`src/rtl/fifo_arb_pkg.sv`:
```
// Shared types and constants for the FIFO write-port arbiter.
package fifo_arb_pkg;

    typedef enum logic {
        ST_IDLE  = 1'b0,
        ST_BURST = 1'b1
    } arb_state_t;

    localparam int STALL_W = 16;

    // Index width for n items; never narrower than one bit.
    function automatic int clog2_min1(input int n);
        return (n <= 2) ? 1 : $clog2(n);
    endfunction

endpackage

```
`src/rtl/fifo_wr_arbiter_rr_pick.sv`:
```
// Round-robin picker: first set request at or after ptr, wrapping modulo NREQ.
module rr_pick
    import fifo_arb_pkg::*;
#(
    parameter int  NREQ = 4,
    localparam int IDW  = clog2_min1(NREQ)
) (
    input  logic [NREQ-1:0] req,
    input  logic [IDW-1:0]  ptr,
    output logic            any,
    output logic [IDW-1:0]  idx
);

    logic [NREQ-1:0] w_rot;
    logic [IDW-1:0]  w_off;
    logic            w_hit;
    int              w_j;
    int              w_sum;

    // Rotate the request vector so that position ptr lands on bit 0.
    always_comb begin
        w_rot = '0;
        w_j   = 0;
        for (int i = 0; i < NREQ; i++) begin
            w_j      = (i + int'(ptr)) % NREQ;
            w_rot[i] = req[w_j[IDW-1:0]];
        end
    end

    // Priority-encode the rotated vector, lowest bit wins.
    always_comb begin
        w_off = '0;
        w_hit = 1'b0;
        for (int i = 0; i < NREQ; i++) begin
            if (!w_hit && w_rot[i]) begin
                w_hit = 1'b1;
                w_off = IDW'(i);
            end
        end
    end

    // Undo the rotation to get the absolute requester index.
    always_comb begin
        w_sum = int'(w_off) + int'(ptr);
        if (w_sum >= NREQ) begin
            w_sum = w_sum - NREQ;
        end
        idx = w_sum[IDW-1:0];
        any = |req;
    end

endmodule

```
`src/rtl/fifo_wr_arbiter.sv`:
```
// Round-robin arbiter sharing one FIFO write port between NREQ requesters.
// Writes are gated combinationally by wfull so a full FIFO is never written.
module fifo_wr_arbiter
    import fifo_arb_pkg::*;
#(
    parameter int  DSIZE    = 8,
    parameter int  NREQ     = 4,
    parameter int  MAXBURST = 4,
    localparam int IDW      = clog2_min1(NREQ)
) (
    input  logic                  wclk,
    input  logic                  wrst,
    input  logic [NREQ-1:0]       req,
    input  logic [NREQ*DSIZE-1:0] req_data,
    output logic [NREQ-1:0]       ack,
    input  logic                  wfull,
    output logic                  winc,
    output logic [DSIZE-1:0]      wdata,
    output logic [IDW-1:0]        gnt_id,
    output logic                  busy,
    output logic [STALL_W-1:0]    stall_cnt
);

    localparam int            BW        = clog2_min1(MAXBURST);
    localparam logic [BW-1:0] LAST_BEAT = BW'(MAXBURST - 1);

    arb_state_t         r_state;
    logic [IDW-1:0]     r_gnt_id;
    logic [IDW-1:0]     r_ptr;
    logic [BW-1:0]      r_beat_cnt;
    logic [STALL_W-1:0] r_stall_cnt;

    logic               w_any;
    logic [IDW-1:0]     w_idx;
    logic               w_busy;
    logic               w_sel_req;
    logic               w_accept;
    logic [IDW-1:0]     w_ptr_nxt;

    rr_pick #(.NREQ(NREQ)) u_rr_pick (
        .req (req),
        .ptr (r_ptr),
        .any (w_any),
        .idx (w_idx)
    );

    // Grant-holder view of the request and the accept decision.
    always_comb begin
        w_busy    = (r_state == ST_BURST);
        w_sel_req = req[r_gnt_id];
        w_accept  = w_busy & w_sel_req & ~wfull;
        w_ptr_nxt = (int'(r_gnt_id) == NREQ - 1) ? '0 : r_gnt_id + 1'b1;
    end

    // Output muxing; everything is zero outside a burst.
    always_comb begin
        ack   = '0;
        wdata = '0;
        winc  = w_accept;
        if (w_accept) begin
            ack[r_gnt_id] = 1'b1;
        end
        if (w_busy) begin
            wdata = req_data[int'(r_gnt_id)*DSIZE +: DSIZE];
        end
    end

    // Arbitration FSM with burst and back-pressure counters.
    always_ff @(posedge wclk or posedge wrst) begin
        if (wrst) begin
            r_state     <= ST_IDLE;
            r_gnt_id    <= '0;
            r_ptr       <= '0;
            r_beat_cnt  <= '0;
            r_stall_cnt <= '0;
        end else begin
            case (r_state)
                ST_IDLE: begin
                    if (w_any) begin
                        r_gnt_id   <= w_idx;
                        r_beat_cnt <= '0;
                        r_state    <= ST_BURST;
                    end
                end
                ST_BURST: begin
                    if (!w_sel_req) begin
                        r_state <= ST_IDLE;
                        r_ptr   <= w_ptr_nxt;
                    end else if (wfull) begin
                        // Full cycles hold the grant and do not spend burst budget.
                        if (r_stall_cnt != '1) begin
                            r_stall_cnt <= r_stall_cnt + 1'b1;
                        end
                    end else if (r_beat_cnt == LAST_BEAT) begin
                        r_beat_cnt <= '0;
                        r_state    <= ST_IDLE;
                        r_ptr      <= w_ptr_nxt;
                    end else begin
                        r_beat_cnt <= r_beat_cnt + 1'b1;
                    end
                end
                default: r_state <= ST_IDLE;
            endcase
        end
    end

    assign gnt_id    = r_gnt_id;
    assign busy      = w_busy;
    assign stall_cnt = r_stall_cnt;

endmodule

```
`config.mk`:
```
export PLATFORM = ihp-sg13g2
export DESIGN_NAME = fifo_wr_arbiter
export DESIGN_NICKNAME = d
export VERILOG_FILES = /design/src/rtl/fifo_arb_pkg.sv /design/src/rtl/fifo_wr_arbiter_rr_pick.sv /design/src/rtl/fifo_wr_arbiter.sv
export SDC_FILE = /design/constraint.sdc
export NUM_CORES = 1
export LEC_CHECK = 0
export BUFFER_PORTS_ARGS = -buffer_cell sg13g2_buf_2
export CORE_MARGIN = 22
export CORE_UTILIZATION = 31
export DETAILED_ROUTE_END_ITERATION = 10
export PLACE_DENSITY = 0.59
export RECOVER_POWER = 25
export SYNTH_ARGS = -nofsm -noshare
export SYNTH_HDL_FRONTEND = slang
export SYNTH_SLANG_ARGS = --single-unit
```
`constraint.sdc`:
```
create_clock -name wclk -period 1.5 [get_ports wclk]
set_input_delay 0.075 -clock wclk [delete_from_list [all_inputs] [get_ports wclk]]
set_output_delay 0.075 -clock wclk [all_outputs]
set_load 0.005 [all_outputs]
```
==> impl_metrics.tcl, run 1 <==
set metrics [dict create \
    power_w 0.00232 \
    p_leak_nw 328 \
    taps 0 \
    hold_buffers 0 \
    fin_crit_ns 1.36 \
    start_kind "flop" \
    cp_max_fo 8 \
    use_metal4_pct 0 \
    busiest_layer "Metal2" \
    place_area_mm2 0.00324 \
    yosysUniqueCellTypes 28 \
    finalSetupTns_ns 0 \
    post-route-period-util_pct 90.3 \
    drt_iter0_markers 38 \
    slew_headroom_pct 85.6 \
    max_cap_viol_count 0 \
    crit_path_start "gnt_id[0]$_DFFE_PP0P_" \
    rows 24 \
    drive_gt1_share_pct 34.5 \
    grt_pass1_vias 1260 \
    worstPathCellList "buf_1 -> buf_2 -> mux4_1 -> and2_1 -> buf_2" \
    area_delta_synth_final_pct 26.3 \
    max_freq_mhz 738 \
    hp-start "wfull" \
    cts_htree_levels 2 \
    grt_overflow 0 \
    crit_buf_inv 3 \
    start_util_pct 31.6 \
    reg2reg_to "stall_cnt[3]$_DFFE_PP0P_" \
    clkTransAtPathRegs_ns 0.04 \
    synthCells 148 \
    ioPinCount 71 \
    antenna_cells 0 \
    ys_warn_count 1 \
    synth_nets 187 \
    wl_metal4_um 71 \
    end_kind "output port" \
    die_width_um 136 \
    root_buffer "buf_4" \
    status "completed" \
    drv_fanout 0 \
    metal2_usage_pct 14.1 \
    fin_nets 266 \
    power.switching_w 0.000612 \
    grt_usage_pct 4.62 \
    antenna_found_initial 0 \
    p_sw_share_pct 26.3 \
    powerDensity_mw_per_mm2 700 \
    route.metal3.wl_um 2030 \
    layout_commonest_cell "buf_2" \
    slowest_stage "buf_1" \
    ir_worst_vdd_mv 4.26 \
    grt_pass1_wl_um 9000 \
    die_y_um 136 \
    cp.required_ns 1.42 \
    slew_violations 0 \
    reg2reg_from "stall_cnt[7]$_DFFE_PP0P_" \
    worstPathArrival_ns 1.28 \
    pwr-share-seq_pct 50.2 \
    cts_buffer_depth 2 \
    ys_seq_elements 23 \
    wirelength_um 6040 \
    r2r_setup_slack_ns 0.16 \
    post-route-drc-count 0 \
    grt_start_max_net_pins 9 \
    insertion_delay_ns 0.19 \
    use_metal3_pct 5.56 \
    min_path_cells 3 \
    p_int_w 0.00171 \
    critPathKind "flop to output port" \
    worst_slew_pin_slew_ns 0.361 \
    place.gp.congestion 0.469 \
    cts_buffers 5 \
    wire_per_inst_um 26.7 \
    hold_class "input port to flop" \
    core_mm2 0.00832 \
    avgSynthCellArea_um2 17.7 \
    cpPeakStageDelay_ns 0.25 \
    final_hold_viol_count 0 \
    port_buffers 70 \
    hold_end "busy$_DFF_PP0_" \
    final_cell_mix "buf_2 (71), dfrbpq_1 (23), inv_1 (15)" \
    rsz0062_at_grt "false" \
    cp_top_family "buffers and inverters" \
    first_pass_iters 4 \
    setup_viol 0 \
    finClkSkew_ns 0.00279 \
    cts.sinks 23 \
    combinationalPowerShare_pct 39.1 \
    clkPwrFrac_pct 10.6 \
    r2r_cells 5 \
    fin_area_mm2 0.00332 \
    die_area_mm2 0.0185 \
    dp_hpwl_um 5190 \
    cts_tree "done" \
    via_count 1220 \
    netlist_area_mm2 0.00263 \
    seq_area_frac_synth_pct 42.9 \
    viasPerCell 5.40 \
    crit_top_cell "buf_2" \
    final_antenna_net_count 0 \
    wirelength_metal2_um 3940 \
]
## routing by layer
metal   up-vias  part of all wire [%]
Metal1      697                     -
Metal2      516                    65
Metal3        7                    34
Metal4        0                   1.2
Metal5        -                     0
## worst max path at each step
stage	to	slack, ns	cells after the start
3_3_place_gp	stall_cnt[3]$_DFFE_PP0P_	0.18	5
2_1_floorplan	stall_cnt[14]$_DFFE_PP0P_	0.27	6
3_5_place_dp	stall_cnt[3]$_DFFE_PP0P_	0.14	5
4_1_cts	wdata[4]	0.04	5
6_report	wdata[4]	0.14	5
5_1_grt	stall_cnt[3]$_DFFE_PP0P_	0.04	5
## area by class of cell
type / instances / area (µm²)
fill: 538 / 5000
multi-input combinational: 106 / 1350
sequential: 23 / 1130
timing repair buffer: 77 / 688
inverter: 14 / 76.2
clock buffer: 5 / 72.6
clock inverter: 1 / 5.44
## power by group through the flow
stage / Clock [W] / Sequential [W] / Combinational (W)
after floorplan: 0 / 0.00115 / 0.000661
after global placement: 0 / 0.00118 / 0.000924
after detailed placement: 0 / 0.00118 / 0.000928
after global routing: 0.000279 / 0.00119 / 0.000995
final: 0.000247 / 0.00117 / 0.000909
after CTS: 0.000255 / 0.00117 / 0.000927
## sequential cells by signal, indices dropped and copies added (netlist names)
signal,count
gnt_id,2
busy,1
stall_cnt,16
r_ptr,2
r_beat_cnt,2
## through the flow
stage | setup WS [ns] | hold slack [ns] | utilization (%) | instances
after floorplan | 0.273 | 0.224 | - | 148
after global placement | 0.182 | 0.281 | 38.9 | 220
after detailed placement | 0.138 | 0.284 | 38.9 | 220
after CTS | 0.0401 | 0.156 | 39.9 | 226
after global routing | 0.0435 | 0.179 | 39.9 | 226
final | 0.145 | 0.158 | 39.9 | 226
## cells in the mapped netlist
master	count	area, µm²
dfrbpq_1	23	1130
inv_1	14	76.2
and2_1	11	99.8
nor2_1	11	79.8
nand2_1	10	72.6
mux4_1	9	343
o21ai_1	7	63.5
nor3_1	6	54.4
xnor2_1	6	87.1
xor2_1	6	87.1
a21oi_1	5	45.4
and4_1	5	72.6
nor2b_1	5	45.4
buf_1	4	29.0
nand2b_1	4	36.3
mux2_1	3	54.4
nand4_1	3	32.7
or2_1	3	27.2
a21o_1	2	25.4
a22oi_1	2	21.7
nand3_1	2	18.1
a221oi_1	1	14.5
and3_1	1	12.7
buf_16	1	45.4
nor2b_2	1	12.7
nor3_2	1	16.3
nor4_1	1	10.9
or4_1	1	14.5
## worst register-to-register path, stage delays in order (launching register included)
cell and delay, ns:
dfrbpq_1 0.23, nand4_1 0.20, or4_1 0.26, o21ai_1 0.31, nor3_1 0.11, xor2_1 0.11
## cells by family after synthesis
family          synth area share, %
flops                          42.9
simple gates                   23.1
compound gates                 6.49
mux                            15.1
buf+inv                        5.74
xor+xnor                       6.63
## repair_timing
action / in CTS / in global routing
setup buffers: 0 / 0
resized for setup: 0 / 1
setup endpoints to repair: 0 / 3
Power figures use the tool's default switching activity.
==> inputs of run 2 (changes only) <==
- CORE_MARGIN: 22 -> 20
- SETUP_SLACK_MARGIN: default -> 0.15
==> impl_metrics.tcl, run 2 (same netlist as run 1, synthesis figures left out) <==
set metrics [dict create \
    drt_iter0_markers 42 \
    port_buffers 70 \
    fin_area_mm2 0.00336 \
    viasPerCell 5.54 \
    finalSetupTns_ns 0 \
    post-route-period-util_pct 83.5 \
    die_y_um 132 \
    via_count 1279 \
    hold_buffers 0 \
    end_kind "flop" \
    drv_fanout 0 \
    insertion_delay_ns 0.19 \
    cts.sinks 23 \
    start_util_pct 32.9 \
    grt_pass1_wl_um 9370 \
    r2r_cells 5 \
    antenna_found_initial 0 \
    first_pass_iters 4 \
    final_antenna_net_count 0 \
    finClkSkew_ns 0.00364 \
    cts_buffers 5 \
    wire_per_inst_um 26.6 \
    grt_overflow 0 \
    cp.required_ns 1.58 \
    critPathKind "flop to flop" \
    final_hold_viol_count 0 \
    slew_headroom_pct 90.6 \
    layout_commonest_cell "buf_2" \
    wirelength_um 6150 \
    max_freq_mhz 798 \
    cts_htree_levels 2 \
    status "completed" \
    setup_viol 0 \
    die_area_mm2 0.0174 \
    die_width_um 132 \
    ir_worst_vdd_mv 3.94 \
    fin_crit_ns 1.25 \
    root_buffer "buf_4" \
    hold_class "input port to async pin" \
    clkTransAtPathRegs_ns 0.04 \
    p_leak_nw 305 \
    largest_reg_flops 16 \
    place.gp.congestion 0.624 \
    place_area_mm2 0.00324 \
    grt_start_max_net_pins 9 \
    grt_pass1_vias 1442 \
    worstPathArrival_ns 1.33 \
    ioPinCount 71 \
    max_cap_viol_count 0 \
    grt_usage_pct 4.92 \
    power_w 0.00236 \
    rsz0062_at_grt "false" \
    taps 0 \
    start_kind "flop" \
    post-route-drc-count 0 \
    final_cell_mix "buf_2 (72), dfrbpq_1 (23), inv_1 (15)" \
    cp_max_fo 4 \
    drive_gt1_share_pct 34.6 \
    cts_buffer_depth 2 \
    rows 23 \
    fin_nets 271 \
    slew_violations 0 \
    powerDensity_mw_per_mm2 703 \
    area_delta_synth_final_pct 28.0 \
    core_mm2 0.00797 \
    worst_slew_pin_slew_ns 0.235 \
    antenna_cells 0 \
    cts_tree "done" \
    dp_hpwl_um 5120 \
]
[run 2: changes by cell type in the layout (fill, tap and decap cells not counted), sizes merged]
| cell | delta |
|---|---|
| buf | +5 |
[run 2: path summary, 6_finish.rpt]
path	start	endpoint	slack, ns
worst max-delay path	gnt_id[0]$_DFFE_PP0P_	stall_cnt[14]$_DFFE_PP0P_	0.25
worst min-delay path	wrst	stall_cnt[0]$_DFFE_PP0P_	0.14
worst max register to register	gnt_id[0]$_DFFE_PP0P_	stall_cnt[14]$_DFFE_PP0P_	0.25
worst min register to register	stall_cnt[3]$_DFFE_PP0P_	stall_cnt[3]$_DFFE_PP0P_	0.29
max in group asynchronous	wrst	stall_cnt[1]$_DFFE_PP0P_	1.05
min in group wclk	wfull	busy$_DFF_PP0_	0.18
[run 2: final cells by class]
class	instances	area (µm²)
sequential	23	1130
clock buffer	5	72.6
clock inverter	1	5.44
fill	501	4610
timing repair buffer	82	726
inverter	14	76.2
multi-input combinational	106	1350
[run 2: metal layers]
metal	vias to the layer above	part of all wire, %	GRT usage (%)	wire [µm]
Metal5	-	0	0	0
Metal4	0	0.098	0	6
Metal3	4	52	9.18	3170
Metal2	566	48	10.6	2970
Metal1	709	-	-	-
[run 2: worst max-delay path: stages (launching register included)]
cell and delay (ns):
dfrbpq_1 0.22, mux4_1 0.25, nand4_1 0.19, nor3_2 0.16, nor2b_2 0.15, mux2_1 0.16
[run 2: timing repair]
item                       in CTS  in global routing
setup buffers                   0                  4
setup endpoints to repair       5                  9
pin swaps                       0                  3
gates resized for setup         1                  1
[run 2: report_power, final]
part	switching [W]	internal, W
clock network	0.000128	0.000125
logic	0.000392	0.000556
registers	0.000116	0.00104
total	0.000636	0.00172
[run 2: through the flow]
stage | hold slack (ns) | cells | worst slack (ns) | utilization (%)
2_1_floorplan | 0.224 | 148 | 0.273 | -
6_report | 0.144 | 231 | 0.247 | 42.2
5_1_grt | 0.157 | 231 | 0.157 | 42.2
3_3_place_gp | 0.280 | 221 | 0.221 | 40.7
4_1_cts | 0.146 | 227 | 0.167 | 41.7
3_5_place_dp | 0.281 | 221 | 0.183 | 40.7
